==> config.mk <==
export PLATFORM = asap7
export DESIGN_NAME = mips_mc_ctrl
export DESIGN_NICKNAME = d
export VERILOG_FILES = /design/src/rtl/mips_ctrl_pkg.sv /design/src/rtl/mips_ctrl_decode.sv /design/src/rtl/mips_mc_ctrl.sv
export SDC_FILE = /design/constraint.sdc
export NUM_CORES = 1
export LEC_CHECK = 0
export ABC_AREA = 1
export BUFFER_PORTS_ARGS = -buffer_cell BUFx2_ASAP7_75t_R
export CORE_UTILIZATION = 40
export CORNER = TC
export CTS_BUF_LIST = BUFx4_ASAP7_75t_R
export CTS_CLUSTER_SIZE = 10
export DETAILED_ROUTE_END_ITERATION = 7
export PLACE_DENSITY = 0.72
export SLEW_MARGIN = 30
export SYNTH_ARGS = -nofsm -noshare
export SYNTH_HDL_FRONTEND = slang
export SYNTH_SLANG_ARGS = --single-unit
==> constraint.sdc <==
# times in ps, capacitances in fF
create_clock -name clk -period 715 [get_ports clk]
set_clock_uncertainty 15 [all_clocks]
set_input_delay 143 -clock clk [delete_from_list [all_inputs] [get_ports clk]]
set_output_delay 143 -clock clk [all_outputs]
set_load 0.5 [all_outputs]
==> src/rtl/mips_ctrl_pkg.sv <==
// Shared encodings for the multi-cycle MIPS main controller: opcodes, functs,
// FSM states, instruction classes and datapath select codes.
package mips_ctrl_pkg;

  localparam logic [5:0] OP_RTYPE = 6'h00;
  localparam logic [5:0] OP_JAL   = 6'h03;
  localparam logic [5:0] OP_BEQ   = 6'h04;
  localparam logic [5:0] OP_ORI   = 6'h0D;
  localparam logic [5:0] OP_LUI   = 6'h0F;
  localparam logic [5:0] OP_LW    = 6'h23;
  localparam logic [5:0] OP_SW    = 6'h2B;

  localparam logic [5:0] FN_NOP   = 6'h00;
  localparam logic [5:0] FN_JR    = 6'h08;
  localparam logic [5:0] FN_ADDU  = 6'h21;
  localparam logic [5:0] FN_SUBU  = 6'h23;

  typedef enum logic [2:0] {
    S_FETCH  = 3'd0,
    S_DECODE = 3'd1,
    S_EXEC   = 3'd2,
    S_MEM    = 3'd3,
    S_WB     = 3'd4,
    S_HALT   = 3'd5
  } state_t;

  // RCAL is split into ADDU/SUBU so the latched class alone selects alu_op.
  typedef enum logic [3:0] {
    CLS_NOP, CLS_ADDU, CLS_SUBU, CLS_ORI, CLS_LUI, CLS_LW,
    CLS_SW, CLS_BEQ, CLS_JAL, CLS_JR, CLS_ILL
  } cls_t;

  localparam logic [1:0] RD_RT    = 2'b00;
  localparam logic [1:0] RD_RD    = 2'b01;
  localparam logic [1:0] RD_RA    = 2'b10;

  localparam logic [1:0] M2R_ALU  = 2'b00;
  localparam logic [1:0] M2R_DM   = 2'b01;
  localparam logic [1:0] M2R_PC4  = 2'b10;

  localparam logic [2:0] ALU_ADD  = 3'b000;
  localparam logic [2:0] ALU_SUB  = 3'b001;
  localparam logic [2:0] ALU_OR   = 3'b010;
  localparam logic [2:0] ALU_LUI  = 3'b011;

  // True in the last state of an instruction's sequence (PC commits there).
  function automatic logic is_final(input state_t s, input cls_t c);
    logic f;
    f = 1'b0;
    case (s)
      S_EXEC:  f = !(c inside {CLS_ADDU, CLS_SUBU, CLS_ORI, CLS_LUI, CLS_LW, CLS_SW});
      S_MEM:   f = (c == CLS_SW);
      S_WB:    f = 1'b1;
      default: f = 1'b0;
    endcase
    return f;
  endfunction

endpackage

==> src/rtl/mips_ctrl_decode.sv <==
// Combinational op/funct to instruction-class decoder for the main controller.
module mips_ctrl_decode
  import mips_ctrl_pkg::*;
(
  input  logic [5:0] i_op,
  input  logic [5:0] i_funct,
  output cls_t       o_cls
);

  always_comb begin
    o_cls = CLS_ILL;
    case (i_op)
      OP_RTYPE: begin
        case (i_funct)
          FN_NOP:  o_cls = CLS_NOP;
          FN_JR:   o_cls = CLS_JR;
          FN_ADDU: o_cls = CLS_ADDU;
          FN_SUBU: o_cls = CLS_SUBU;
          default: o_cls = CLS_ILL;
        endcase
      end
      OP_JAL:  o_cls = CLS_JAL;
      OP_BEQ:  o_cls = CLS_BEQ;
      OP_ORI:  o_cls = CLS_ORI;
      OP_LUI:  o_cls = CLS_LUI;
      OP_LW:   o_cls = CLS_LW;
      OP_SW:   o_cls = CLS_SW;
      default: o_cls = CLS_ILL;
    endcase
  end

endmodule

==> src/rtl/mips_mc_ctrl.sv <==
// Multi-cycle MIPS main controller (FETCH/DECODE/EXEC/MEM/WB).
// Optional illegal-instruction trap: define CTRL_ILLEGAL_TRAP_EN to enable HALT.
module mips_mc_ctrl
  import mips_ctrl_pkg::*;
(
  input  logic       clk,
  input  logic       reset,
  input  logic [5:0] op,
  input  logic [5:0] funct,
  output logic       ir_we,
  output logic       pc_we,
  output logic       Br,
  output logic       Jal,
  output logic       Jr,
  output logic       reg_we,
  output logic [1:0] reg_dst,
  output logic       alu_src,
  output logic [2:0] alu_op,
  output logic       ext_op,
  output logic       mem_we,
  output logic [1:0] mem_to_reg,
  output logic       instr_done,
  output logic       illegal,
  output logic [2:0] o_dbg_state
);

  state_t r_state;
  state_t w_next;
  cls_t   r_cls_q;
  cls_t   w_cls;

  mips_ctrl_decode u_decode (
    .i_op    (op),
    .i_funct (funct),
    .o_cls   (w_cls)
  );

  assign o_dbg_state = r_state;

  always_ff @(posedge clk) begin
    if (reset) begin
      r_state <= S_FETCH;
      r_cls_q <= CLS_NOP;
    end else begin
      r_state <= w_next;
      if (r_state == S_DECODE)
        r_cls_q <= w_cls;
    end
  end

  always_comb begin
    w_next = S_FETCH;
    case (r_state)
      S_FETCH:  w_next = S_DECODE;
`ifdef CTRL_ILLEGAL_TRAP_EN
      S_DECODE: w_next = (w_cls == CLS_ILL) ? S_HALT : S_EXEC;
      S_HALT:   w_next = S_HALT;
`else
      S_DECODE: w_next = S_EXEC;
`endif
      S_EXEC: begin
        case (r_cls_q)
          CLS_LW, CLS_SW:                      w_next = S_MEM;
          CLS_ADDU, CLS_SUBU, CLS_ORI, CLS_LUI: w_next = S_WB;
          default:                             w_next = S_FETCH;
        endcase
      end
      S_MEM:    w_next = (r_cls_q == CLS_LW) ? S_WB : S_FETCH;
      default:  w_next = S_FETCH;
    endcase
  end

  // ALU controls are set up in EXEC and held through MEM/WB from the latched class.
  always_comb begin
    ir_we      = 1'b0;
    pc_we      = 1'b0;
    Br         = 1'b0;
    Jal        = 1'b0;
    Jr         = 1'b0;
    reg_we     = 1'b0;
    reg_dst    = RD_RT;
    alu_src    = 1'b0;
    alu_op     = ALU_ADD;
    ext_op     = 1'b0;
    mem_we     = 1'b0;
    mem_to_reg = M2R_ALU;
    instr_done = 1'b0;
    illegal    = 1'b0;
    if (!reset) begin
      case (r_state)
        S_FETCH: ir_we = 1'b1;
        S_EXEC, S_MEM, S_WB: begin
          case (r_cls_q)
            CLS_SUBU: alu_op = ALU_SUB;
            CLS_ORI:  begin alu_src = 1'b1; alu_op = ALU_OR; end
            CLS_LUI:  begin alu_src = 1'b1; alu_op = ALU_LUI; end
            CLS_LW, CLS_SW: begin alu_src = 1'b1; ext_op = 1'b1; end
            CLS_BEQ:  alu_op = ALU_SUB;
            default:  ;
          endcase
          if (r_state == S_EXEC) begin
            case (r_cls_q)
              CLS_BEQ: Br = 1'b1;
              CLS_JAL: begin
                Jal        = 1'b1;
                reg_we     = 1'b1;
                reg_dst    = RD_RA;
                mem_to_reg = M2R_PC4;
              end
              CLS_JR:  Jr = 1'b1;
              default: ;
            endcase
          end
          if (r_state == S_MEM && r_cls_q == CLS_SW)
            mem_we = 1'b1;
          if (r_state == S_WB) begin
            reg_we     = 1'b1;
            reg_dst    = (r_cls_q == CLS_ADDU || r_cls_q == CLS_SUBU) ? RD_RD : RD_RT;
            mem_to_reg = (r_cls_q == CLS_LW) ? M2R_DM : M2R_ALU;
          end
          if (is_final(r_state, r_cls_q)) begin
            pc_we      = 1'b1;
            instr_done = 1'b1;
          end
        end
`ifdef CTRL_ILLEGAL_TRAP_EN
        S_HALT: illegal = 1'b1;
`endif
        default: ;
      endcase
    end
  end

endmodule

* Yosys cells after proc, flatten, opt, wreduce, memory -nomap -nowiden
Cells that the tools add are included.
** Operators by class
- Equal/unequal tests :: 22
- Muxes and demuxes :: 50
- Reductions and logical operators :: 12
** Operator list (number)
- $mux W1 :: 33
- $pmux W4 S7 :: 1
- $eq A6 B6 Y1 const B :: 4
- $mux W2 :: 10
- $eq A6 B4 Y1 const B :: 3
- $eq A4 B3 Y1 const B :: 4
- $pmux W4 S4 :: 1
- $logic_not A6 Y1 :: 2
- $pmux W3 S4 :: 1
- $eq A4 B2 Y1 const B :: 2
- $eq A4 B4 Y1 const B :: 2
- $reduce_or A4 Y1 :: 2
- $eq A3 B2 Y1 const B :: 2
- $eq A6 B2 Y1 const B :: 1
- $eq A6 B3 Y1 const B :: 1
- $pmux W2 S3 :: 1
- $pmux W3 S2 :: 1
- $reduce_bool A6 Y1 :: 1
- $eq A4 B1 Y1 const B :: 1
- $reduce_or A2 Y1 :: 2
- $eq A3 B1 Y1 const B :: 1
- $eq A3 B3 Y1 const B :: 1
- $logic_not A3 Y1 :: 1
- $mux W3 :: 1
- 5 further kinds :: 5
** Storage, ports and cells
- Register bits after elaboration :: 7
- Input port bits :: 14
- Output and inout port bits :: 21
- Logic and storage cells :: 86

* Longest topological paths before layout
Gate-level depths: netlist of run 1.
- Word-level depth :: 9
- Mapped depth :: 6

* Modules after synthesis
A second synthesis of run 1 with hierarchy kept.
** Second synthesis, totals
- Cell total of the unflattened synthesis :: 137
- Area, all modules :: 15.367 sq um
** Modules (own cells, without submodules)
- mips_mc_ctrl :: times used 1, cells each 82, area each 9.433 sq um
- mips_ctrl_decode :: times used 1, cells each 55, area each 5.934 sq um

* Worst setup path before layout of run 1
Ideal clock, no wire load.
- Kind :: input to output
- From :: input port reset
- To :: output port pc_we
- Arrival time :: 254.0 ps
- Path slack :: 303.0 ps
- Stages on the path :: 5
- Path buffers :: 1
- Cells stage by stage :: OR4x2 -> INVx1 -> AOI21x1 -> OAI21x1 -> BUFx2
** On the way
- Cells in the longest elaborated chain, start to end :: 1
** RTL lines
- from (decl) :: RTL line mips_mc_ctrl.sv:7 : input logic reset,
- $mux W1
- to (decl) :: RTL line mips_mc_ctrl.sv:11 : output logic pc_we,
No other way between the ends.

* Final worst setup path of run 1
- From :: input port reset
- To :: output port alu_op[0]
** On the way
- Cells in the longest elaborated chain, start to end :: 1
** RTL lines
- $mux W2 :: RTL line mips_mc_ctrl.sv:89 : if (!reset) begin
- to (decl) :: RTL line mips_mc_ctrl.sv:18 : output logic [2:0] alu_op,
No other way between the ends.

==> results of run 1 <==
==> worst max-delay path, cell delays in order <==
cell     delay, ps
BUFx2           22
OR4x2           58
OA21x2          32
AOI21x1         16
BUFx2           19
==> worst min-delay path by stage <==
stage | from | cells past startpoint | to
floorplan | r_cls_q[1]$_SDFFE_PP0P_ | 2 | r_cls_q[1]$_SDFFE_PP0P_
global placement | r_cls_q[1]$_SDFFE_PP0P_ | 2 | r_cls_q[1]$_SDFFE_PP0P_
detailed placement | r_cls_q[1]$_SDFFE_PP0P_ | 2 | r_cls_q[1]$_SDFFE_PP0P_
CTS | r_cls_q[1]$_SDFFE_PP0P_ | 2 | r_cls_q[1]$_SDFFE_PP0P_
global route | r_cls_q[1]$_SDFFE_PP0P_ | 2 | r_cls_q[1]$_SDFFE_PP0P_
finish | r_cls_q[1]$_SDFFE_PP0P_ | 2 | r_cls_q[1]$_SDFFE_PP0P_
==> area by class of cell <==
class	instances	area [um2]
fill	201	15.4
multi-input combinational	98	10.1
timing repair buffer	32	2.33
sequential	7	2.04
tap	42	1.22
inverter	24	1.20
clock buffer	4	0.408
tie	2	0.0875
==> state kept, by name, summed over array words and instances (netlist names) <==
| signal | cells |
|---|---|
| r_cls_q | 4 |
| o_dbg_state | 3 |
==> power by group through the flow <==
stage / Sequential (uW) / Clock, uW / Combinational, uW
after detailed placement: 15.5 / 0 / 19.3
after global routing: 15.3 / 15.0 / 20.2
final: 15.2 / 14.0 / 19.1
after floorplan: 15.4 / 0 / 15.2
after CTS: 15.2 / 14.2 / 19.3
after global placement: 15.5 / 0 / 19.1
==> per-stage QoR <==
step | setup slack [ps] | hold WS [ps] | cells | cell area [um2] | utilization
finish | 265 | 59.9 | 209 | 17.4 | 0.530
global route | 259 | 64.9 | 209 | 17.4 | 0.530
CTS | 264 | 60.8 | 209 | 17.4 | 0.530
detailed placement | 264 | 60.3 | 205 | 16.9 | 0.517
global placement | 267 | 59.9 | 205 | 16.9 | 0.517
floorplan | 303 | 56.6 | 136 | 13.7 | -
==> cells by family (layout without fill, tap and decap cells) <==
group / Yosys count / after routing / synth area share
compound gates: 27 / 27 / 0.218
buf+inv: 29 / 60 / 0.114
flops: 7 / 7 / 0.149
other cells: 1 / 2 / 0.00319
simple gates: 71 / 71 / 0.516
==> placed cells by master, fill, tap and decap left out <==
cell type	n
AND2x2	9
AND3x1	8
AND3x4	1
AND4x1	1
AO21x1	4
AOI21x1	11
AOI22x1	1
BUFx2	32
BUFx4	4
DFFHQNx1	7
INVx1	18
INVx2	4
INVx4	2
NAND2x1	16
NAND3x1	4
NOR2x1	24
NOR2x2	2
NOR3x1	4
OA21x2	5
OAI21x1	6
OR3x1	1
OR4x2	1
TIELOx1	2
==> metal layers <==
layer,global-route usage,up-vias,routed length (um)
M7,0,-,0
M2,0.0936,538,78
M3,0.115,44,115
M6,0,0,0
M5,0.0267,0,11
M1,-,486,-
M4,0.0250,13,29
==> flow_metrics.py, run 1 <==
metrics = {
    "run_status": {
        "status": "finished, final reports clean",
    },
    "timing": {
        "hold_viol": 0,
        "tightest_slew_ps": 58.0,
        "fin_crit_ps": 450,
        "maxSlewViolCount": 0,
        "maxSlewHeadroom": 0.819,
        "max_freq_mhz": 2220,
        "setup_tns_ps": 0,
        "fin_crit_sh": 0.630,
        "setup_viol": 0,
        "rsz0062_at_grt": "no",
    },
    "power": {
        "leakagePower_uw": 0.0144,
        "ir_drop_mv": 1.19,
        "pwr-share-clk": 0.290,
        "netSwitchingPower_uw": 17.3,
        "pwr-share-seq": 0.314,
        "p_per_area_nw_per_um2": 2790,
        "totalPowerFinal_uw": 48.3,
        "intPower_uw": 31.0,
        "swShare": 0.358,
        "combPwrFrac": 0.396,
    },
    "setup_path": {
        "r2r-start": "r_cls_q[0]$_SDFFE_PP0P_",
        "ff2ff_setup_slack_ps": 495,
        "end_kind": "output pin",
        "crit_path_start_kind": "input port",
        "path_max_fanout": 6,
        "crit_end": "alu_op[0]",
        "rr_worst_depth": 5,
        "worstSetupPathType": "input port to output pin",
        "cp.required_ps": 557,
        "cp.arrival_ps": 292,
        "r2r-end": "o_dbg_state[2]$_SDFF_PP0_",
        "crit_start": "reset",
    },
    "clock_network": {
        "htreeDepth": 1,
        "clockBufferDepth": 2,
        "cts_hold_buf": 0,
        "numCtsBuffers": 3,
        "cts_resized": 0,
        "root_buffer": "BUFx4",
        "cts_tree": "done",
        "cts.sinks": 7,
        "clock_latency_ps": 45,
        "clkTransAtPathRegs_ps": 12,
        "cts_setup_buffers": 0,
    },
    "hold_path": {
        "hold_class": "register to register",
    },
    "drt": {
        "postRouteWirelength_um": 234,
        "dr.pass1.iters": 1,
        "ant_nets": 0,
        "drc": 0,
        "viasPerCell": 5.17,
        "first_iter_violations": 0,
        "num_vias": 1081,
        "drt-wirelength-per-cell_um": 1.12,
    },
    "synth": {
        "synth_ff_type": "DFFHQNx1",
        "yosysWarnings": 1,
        "yosysTopAreaCell": "NOR2x1",
        "ys_seq_elements": 7,
        "yosysMostFrequentCell": "NOR2x1",
        "synth_seq_area_share": 0.149,
        "avgSynthCellArea_um2": 0.102,
        "yosysUniqueCellTypes": 22,
        "async_reset_ff_frac": 0,
        "synth_area_um2": 13.7,
        "synth_common_cells": "NOR2x1 (24), INVx1 (18), NAND2x1 (16)",
        "yosysTopAreaCellShare": 0.153,
        "synth_area_leaders": "NOR2x1 (15%), DFFHQNx1 (15%), NAND2x1 (10%), AOI21x1 (9.4%), AND2x2 (5.7%)",
        "syn-instance-count": 135,
    },
    "placement": {
        "port_buffers": 32,
        "hpwl_um": 224,
        "gp_congestion": 0.482,
    },
    "global_route": {
        "grt-ovfl-total": 0,
        "grt_max_degree": 7,
        "grt_pass1_vias": 1123,
        "track_usage": 0.0532,
        "grt_pass1_wl_um": 423,
    },
    "cells_and_area": {
        "diodes": 0,
        "area_growth_pct": 26.6,
        "drive_above_1_share": 0.359,
        "fin_nets": 182,
    },
    "floorplan": {
        "initial_core_util": 0.418,
        "die-height_um": 7.85,
        "pin_count": 35,
        "core-area_um2": 32.8,
        "die_area_um2": 61.7,
        "rows": 21,
        "die_x_um": 7.85,
    },
    "run": {
        "maxCapViolCount": 0,
    },
}
No activity file was read; power rests on OpenSTA's default activity.
==> run 2: changes to the inputs <==
--- a/config.mk
+++ b/config.mk
@@ -12,7 +12,7 @@
 export CTS_BUF_LIST = BUFx4_ASAP7_75t_R
 export CTS_CLUSTER_SIZE = 10
 export DETAILED_ROUTE_END_ITERATION = 7
-export PLACE_DENSITY = 0.72
+export PLACE_DENSITY = 0.75
 export SLEW_MARGIN = 30
 export SYNTH_ARGS = -nofsm -noshare
 export SYNTH_HDL_FRONTEND = slang
==> constraint.sdc (replaced) <==
# times in ps, capacitances in fF
create_clock -name clk -period 362 [get_ports clk]
set_clock_uncertainty 15 [all_clocks]
set_input_delay 72.4 -clock clk [delete_from_list [all_inputs] [get_ports clk]]
set_output_delay 72.4 -clock clk [all_outputs]
set_load 0.5 [all_outputs]
==> flow_metrics.py, run 2 (synthesis results as in run 1) <==
metrics = {
    "placement": {
        "hpwl_um": 227,
        "pre_cts_ws_ps": 52.3,
        "port_buffers": 32,
        "gp_congestion": 0.471,
    },
    "floorplan": {
        "initial_core_util": 0.418,
        "rows": 21,
        "die_x_um": 7.85,
        "core-area_um2": 32.8,
        "die_area_um2": 61.7,
        "pin_count": 35,
        "die-height_um": 7.85,
    },
    "drt": {
        "drt-wirelength-per-cell_um": 1.15,
        "ant_nets": 0,
        "m2_length_um": 77,
        "num_vias": 1082,
        "wl_m4_um": 31,
        "postRouteWirelength_um": 240,
        "wl_m3_um": 118,
        "viasPerCell": 5.18,
        "first_iter_violations": 4,
        "drc": 0,
        "highest_layer": "M5",
        "dr.pass1.iters": 2,
    },
    "setup_path": {
        "crit_start": "r_cls_q[0]$_SDFFE_PP0P_",
        "r2r-end": "o_dbg_state[2]$_SDFF_PP0_",
        "worstSetupPathType": "register to output pin",
        "end_kind": "output pin",
        "path_max_fanout": 6,
        "cp.arrival_ps": 251,
        "crit_path_start_kind": "register",
        "ff2ff_setup_slack_ps": 142,
        "cp.required_ps": 275,
        "r2r-start": "r_cls_q[0]$_SDFFE_PP0P_",
        "crit_end": "pc_we",
        "rr_worst_depth": 5,
    },
    "global_route": {
        "grt-ovfl-total": 0,
        "grt_max_degree": 7,
        "grt_pass1_wl_um": 432,
        "track_usage": 0.0538,
        "grt_pass1_vias": 1132,
    },
    "run": {
        "maxCapViolCount": 0,
    },
    "timing": {
        "setup_tns_ps": 0,
        "max_freq_mhz": 2950,
        "worst_slack_ps": 23.4,
        "tightest_slew_ps": 58.3,
        "maxSlewHeadroom": 0.818,
        "setup_viol": 0,
        "rsz0062_at_grt": "no",
        "maxSlewViolCount": 0,
        "fin_crit_ps": 339,
        "hold_viol": 0,
        "fin_crit_sh": 0.935,
    },
    "power": {
        "leakagePower_uw": 0.0144,
        "p_per_area_nw_per_um2": 5510,
        "totalPowerFinal_uw": 95.6,
        "ir_drop_mv": 2.74,
    },
    "clock_network": {
        "clkTransAtPathRegs_ps": 13,
        "cts_resized": 0,
        "numCtsBuffers": 3,
        "cts_tree": "done",
        "clockBufferDepth": 2,
        "clock_latency_ps": 46,
        "root_buffer": "BUFx4",
        "cts_setup_buffers": 0,
        "cts.sinks": 7,
        "cts_hold_buf": 0,
        "htreeDepth": 1,
    },
    "cells_and_area": {
        "fin_nets": 182,
        "area_growth_pct": 26.6,
        "layout_commonest_cell": "BUFx2",
        "top_register": "r_cls_q",
        "drive_above_1_share": 0.359,
        "diodes": 0,
        "most-common-layout-cells": "BUFx2 (32), NOR2x1 (24), INVx1 (18)",
        "largest_register_ffs": 4,
    },
    "hold_path": {
        "hold_class": "input port to register",
    },
    "run_status": {
        "status": "finished, final reports clean",
    },
}
[run 2: cell counts in the layout (fill, tap and decap cells not counted)]
No cell type changed its count.
[run 2: area by class of cell]
class                      count  area, um2
clock buffer                   4      0.408
timing repair buffer          32       2.33
fill                         192       15.4
tap                           42       1.22
sequential                     7       2.04
multi-input combinational     98       10.1
inverter                      24       1.20
tie                            2     0.0875
[run 2: power by group]
part | internal [uW] | total, uW | switching (uW)
Combinational | 15.1 | 37.9 | 22.8
Sequential | 26.6 | 30.0 | 3.39
Clock | 19.6 | 27.7 | 8.15
Total | 61.2 | 95.6 | 34.3
[run 2: worst min-delay path by stage]
stage | slack (ps) | from | cells past startpoint | end
3_3_place_gp | 60 | r_cls_q[1]$_SDFFE_PP0P_ | 2 | r_cls_q[1]$_SDFFE_PP0P_
2_1_floorplan | 57 | r_cls_q[1]$_SDFFE_PP0P_ | 2 | r_cls_q[1]$_SDFFE_PP0P_
5_1_grt | 48 | reset | 3 | r_cls_q[0]$_SDFFE_PP0P_
3_5_place_dp | 60 | r_cls_q[1]$_SDFFE_PP0P_ | 2 | r_cls_q[1]$_SDFFE_PP0P_
4_1_cts | 46 | reset | 3 | r_cls_q[0]$_SDFFE_PP0P_
6_report | 46 | reset | 3 | r_cls_q[0]$_SDFFE_PP0P_
[run 2: critical path, cell delays in order, from the launching register on]
cell and delay, ps:
DFFHQNx1 72, NOR2x1 33, NOR2x2 24, NAND2x1 22, NAND2x1 16, OAI21x1 18, BUFx2 21
[run 2: through the flow]
stage / hold WS (ps) / util / area [um2] / instances
2_1_floorplan: 56.6 / - / 13.7 / 136
3_3_place_gp: 59.6 / 0.517 / 16.9 / 205
3_5_place_dp: 60.2 / 0.517 / 16.9 / 205
4_1_cts: 45.8 / 0.530 / 17.4 / 209
5_1_grt: 48.2 / 0.530 / 17.4 / 209
6_report: 45.7 / 0.530 / 17.4 / 209
[run 2: routing by layer]
| layer | global-route usage | vias up |
|---|---|---|
| M7 | 0 | - |
| M6 | 0 | 0 |
| M1 | - | 486 |
| M2 | 0.0955 | 539 |
| M4 | 0.0229 | 10 |
| M3 | 0.117 | 47 |
| M5 | 0.0274 | 0 |
==> run 3: changes to the inputs <==
--- a/config.mk
+++ b/config.mk
@@ -7,12 +7,13 @@
 export LEC_CHECK = 0
 export ABC_AREA = 1
 export BUFFER_PORTS_ARGS = -buffer_cell BUFx2_ASAP7_75t_R
-export CORE_UTILIZATION = 40
+export CORE_UTILIZATION = 48
 export CORNER = TC
 export CTS_BUF_LIST = BUFx4_ASAP7_75t_R
 export CTS_CLUSTER_SIZE = 10
 export DETAILED_ROUTE_END_ITERATION = 7
-export PLACE_DENSITY = 0.75
+export PLACE_DENSITY = 0.85
+export SETUP_SLACK_MARGIN = 20.0
 export SLEW_MARGIN = 30
 export SYNTH_ARGS = -nofsm -noshare
 export SYNTH_HDL_FRONTEND = slang
==> flow_metrics.py, run 3 (synthesis results as in run 1) <==
metrics = {
    "cells_and_area": {
        "drive_above_1_share": 0.382,
        "largest_register_ffs": 4,
        "top_register": "r_cls_q",
        "seq_area_um2": 2.06,
        "final_core_util": 0.647,
        "multi_input_area_um2": 10.1,
        "diodes": 0,
        "fin_nets": 185,
        "most-common-layout-cells": "BUFx2 (32), NOR2x1 (23), INVx1 (18)",
        "fill_cells": 155,
        "area_growth_pct": 28.2,
        "layout_commonest_cell": "BUFx2",
    },
    "power": {
        "leakagePower_uw": 0.0150,
        "p_per_area_nw_per_um2": 5550,
        "ir_drop_mv": 2.38,
        "totalPowerFinal_uw": 97.5,
    },
    "timing": {
        "hold_viol": 0,
        "setup_viol": 0,
        "fin_crit_ps": 335,
        "fin_crit_sh": 0.926,
        "setup_tns_ps": 0,
        "max_freq_mhz": 2980,
        "maxSlewViolCount": 0,
        "maxSlewHeadroom": 0.826,
        "tightest_slew_ps": 55.7,
        "rsz0062_at_grt": "no",
        "holdWs_ps": 43.6,
        "worst_slack_ps": 26.9,
    },
    "setup_path": {
        "cp_top_family": "flip-flops",
        "cp.arrival_ps": 248,
        "path_max_fanout": 5,
        "crit_end": "alu_op[0]",
        "r2r-end": "o_dbg_state[2]$_SDFF_PP0_",
        "r2r-start": "r_cls_q[1]$_SDFFE_PP0P_",
        "critPathMaxStageDelay_ps": 66,
        "crit_start": "o_dbg_state[0]$_SDFF_PP0_",
        "ff2ff_setup_slack_ps": 146,
        "crit_path_start_kind": "register",
        "worstSetupPathType": "register to output pin",
        "rr_worst_depth": 6,
        "critical_path_depth": 5,
        "critPathBufInv": 2,
        "cpMaxStageDelayCell": "DFFHQNx1",
        "path_cells": "INVx4 > OR4x2 > OA21x2 > AOI21x1 > BUFx2",
        "cp.required_ps": 275,
        "end_kind": "output pin",
    },
    "run": {
        "maxCapViolCount": 0,
    },
    "clock_network": {
        "htreeDepth": 1,
        "cts_hold_buf": 0,
        "clock_latency_ps": 46,
        "clockBufferDepth": 2,
        "cts.sinks": 7,
        "cts_tree": "done",
        "root_buffer": "BUFx4",
        "numCtsBuffers": 3,
        "clkTransAtPathRegs_ps": 12,
    },
    "drt": {
        "ant_nets": 0,
        "postRouteWirelength_um": 238,
        "viasPerCell": 5.15,
        "first_iter_violations": 6,
        "dr.pass1.iters": 2,
        "drt-wirelength-per-cell_um": 1.14,
        "num_vias": 1072,
        "drc": 0,
    },
    "run_status": {
        "status": "finished, final reports clean",
    },
    "global_route": {
        "grt_max_degree": 7,
        "grt-ovfl-total": 0,
        "grt_pass1_wl_um": 424,
        "grt_pass1_vias": 1138,
        "track_usage": 0.0600,
    },
    "hold_path": {
        "hp-start": "reset",
        "hold_class": "input port to register",
        "min_delay_path_depth": 3,
    },
    "floorplan": {
        "core-area_um2": 27.1,
        "die_x_um": 7.34,
        "die_area_um2": 53.9,
        "die-height_um": 7.34,
        "initial_core_util": 0.505,
        "rows": 19,
        "pin_count": 35,
    },
    "placement": {
        "hpwl_um": 228,
        "gp_congestion": 0.501,
        "port_buffers": 32,
        "pre_cts_ws_ps": 52.6,
    },
}
## run 3: per-stage QoR
step | instance area, um2 | cells
6_report | 17.6 | 208
5_1_grt | 17.6 | 208
4_1_cts | 17.2 | 205
3_5_place_dp | 16.8 | 201
3_3_place_gp | 16.8 | 201
2_1_floorplan | 13.7 | 136
## run 3: cell type report
type	count	share of cell area
multi-input cells	98	0.576
clock buffers	4	0.0232
inverters	24	0.0680
tie cells	2	0.00498
repair buffers	35	0.148
flip-flops and latches	7	0.117
well taps	38	0.0631
## run 3: report_power, final
part	internal, uW	leakage (uW)	total [uW]	switching [uW]
clock network	19.6	0.000477	27.8	8.17
logic	16.3	0.0129	39.6	23.3
registers	26.7	0.00163	30.1	3.39
## run 3: worst min-delay path, stage by stage
cell	delay, ps
BUFx2	20
AO21x1	18
AOI21x1	8
## run 3: worst min-delay path by stage
stage	endpoint	slack [ps]
floorplan	r_cls_q[1]$_SDFFE_PP0P_	57
global placement	r_cls_q[1]$_SDFFE_PP0P_	59
detailed placement	r_cls_q[1]$_SDFFE_PP0P_	60
CTS	r_cls_q[1]$_SDFFE_PP0P_	46
global route	r_cls_q[1]$_SDFFE_PP0P_	48
finish	r_cls_q[0]$_SDFFE_PP0P_	44
## run 3: what timing repair did
item | 4_1_cts | 5_1_grt
gates resized for setup | 0 | 2
setup buffers | 0 | 3
setup endpoints to repair | 0 | 4
## run 3: layer usage
metal,GRT usage,wire [um],vias to the layer above
M3,0.137,123,45
M6,0,0,0
M5,0.0263,11,0
M4,0.0201,24,10
M1,-,-,492
M2,0.107,79,525
M7,0,0,-
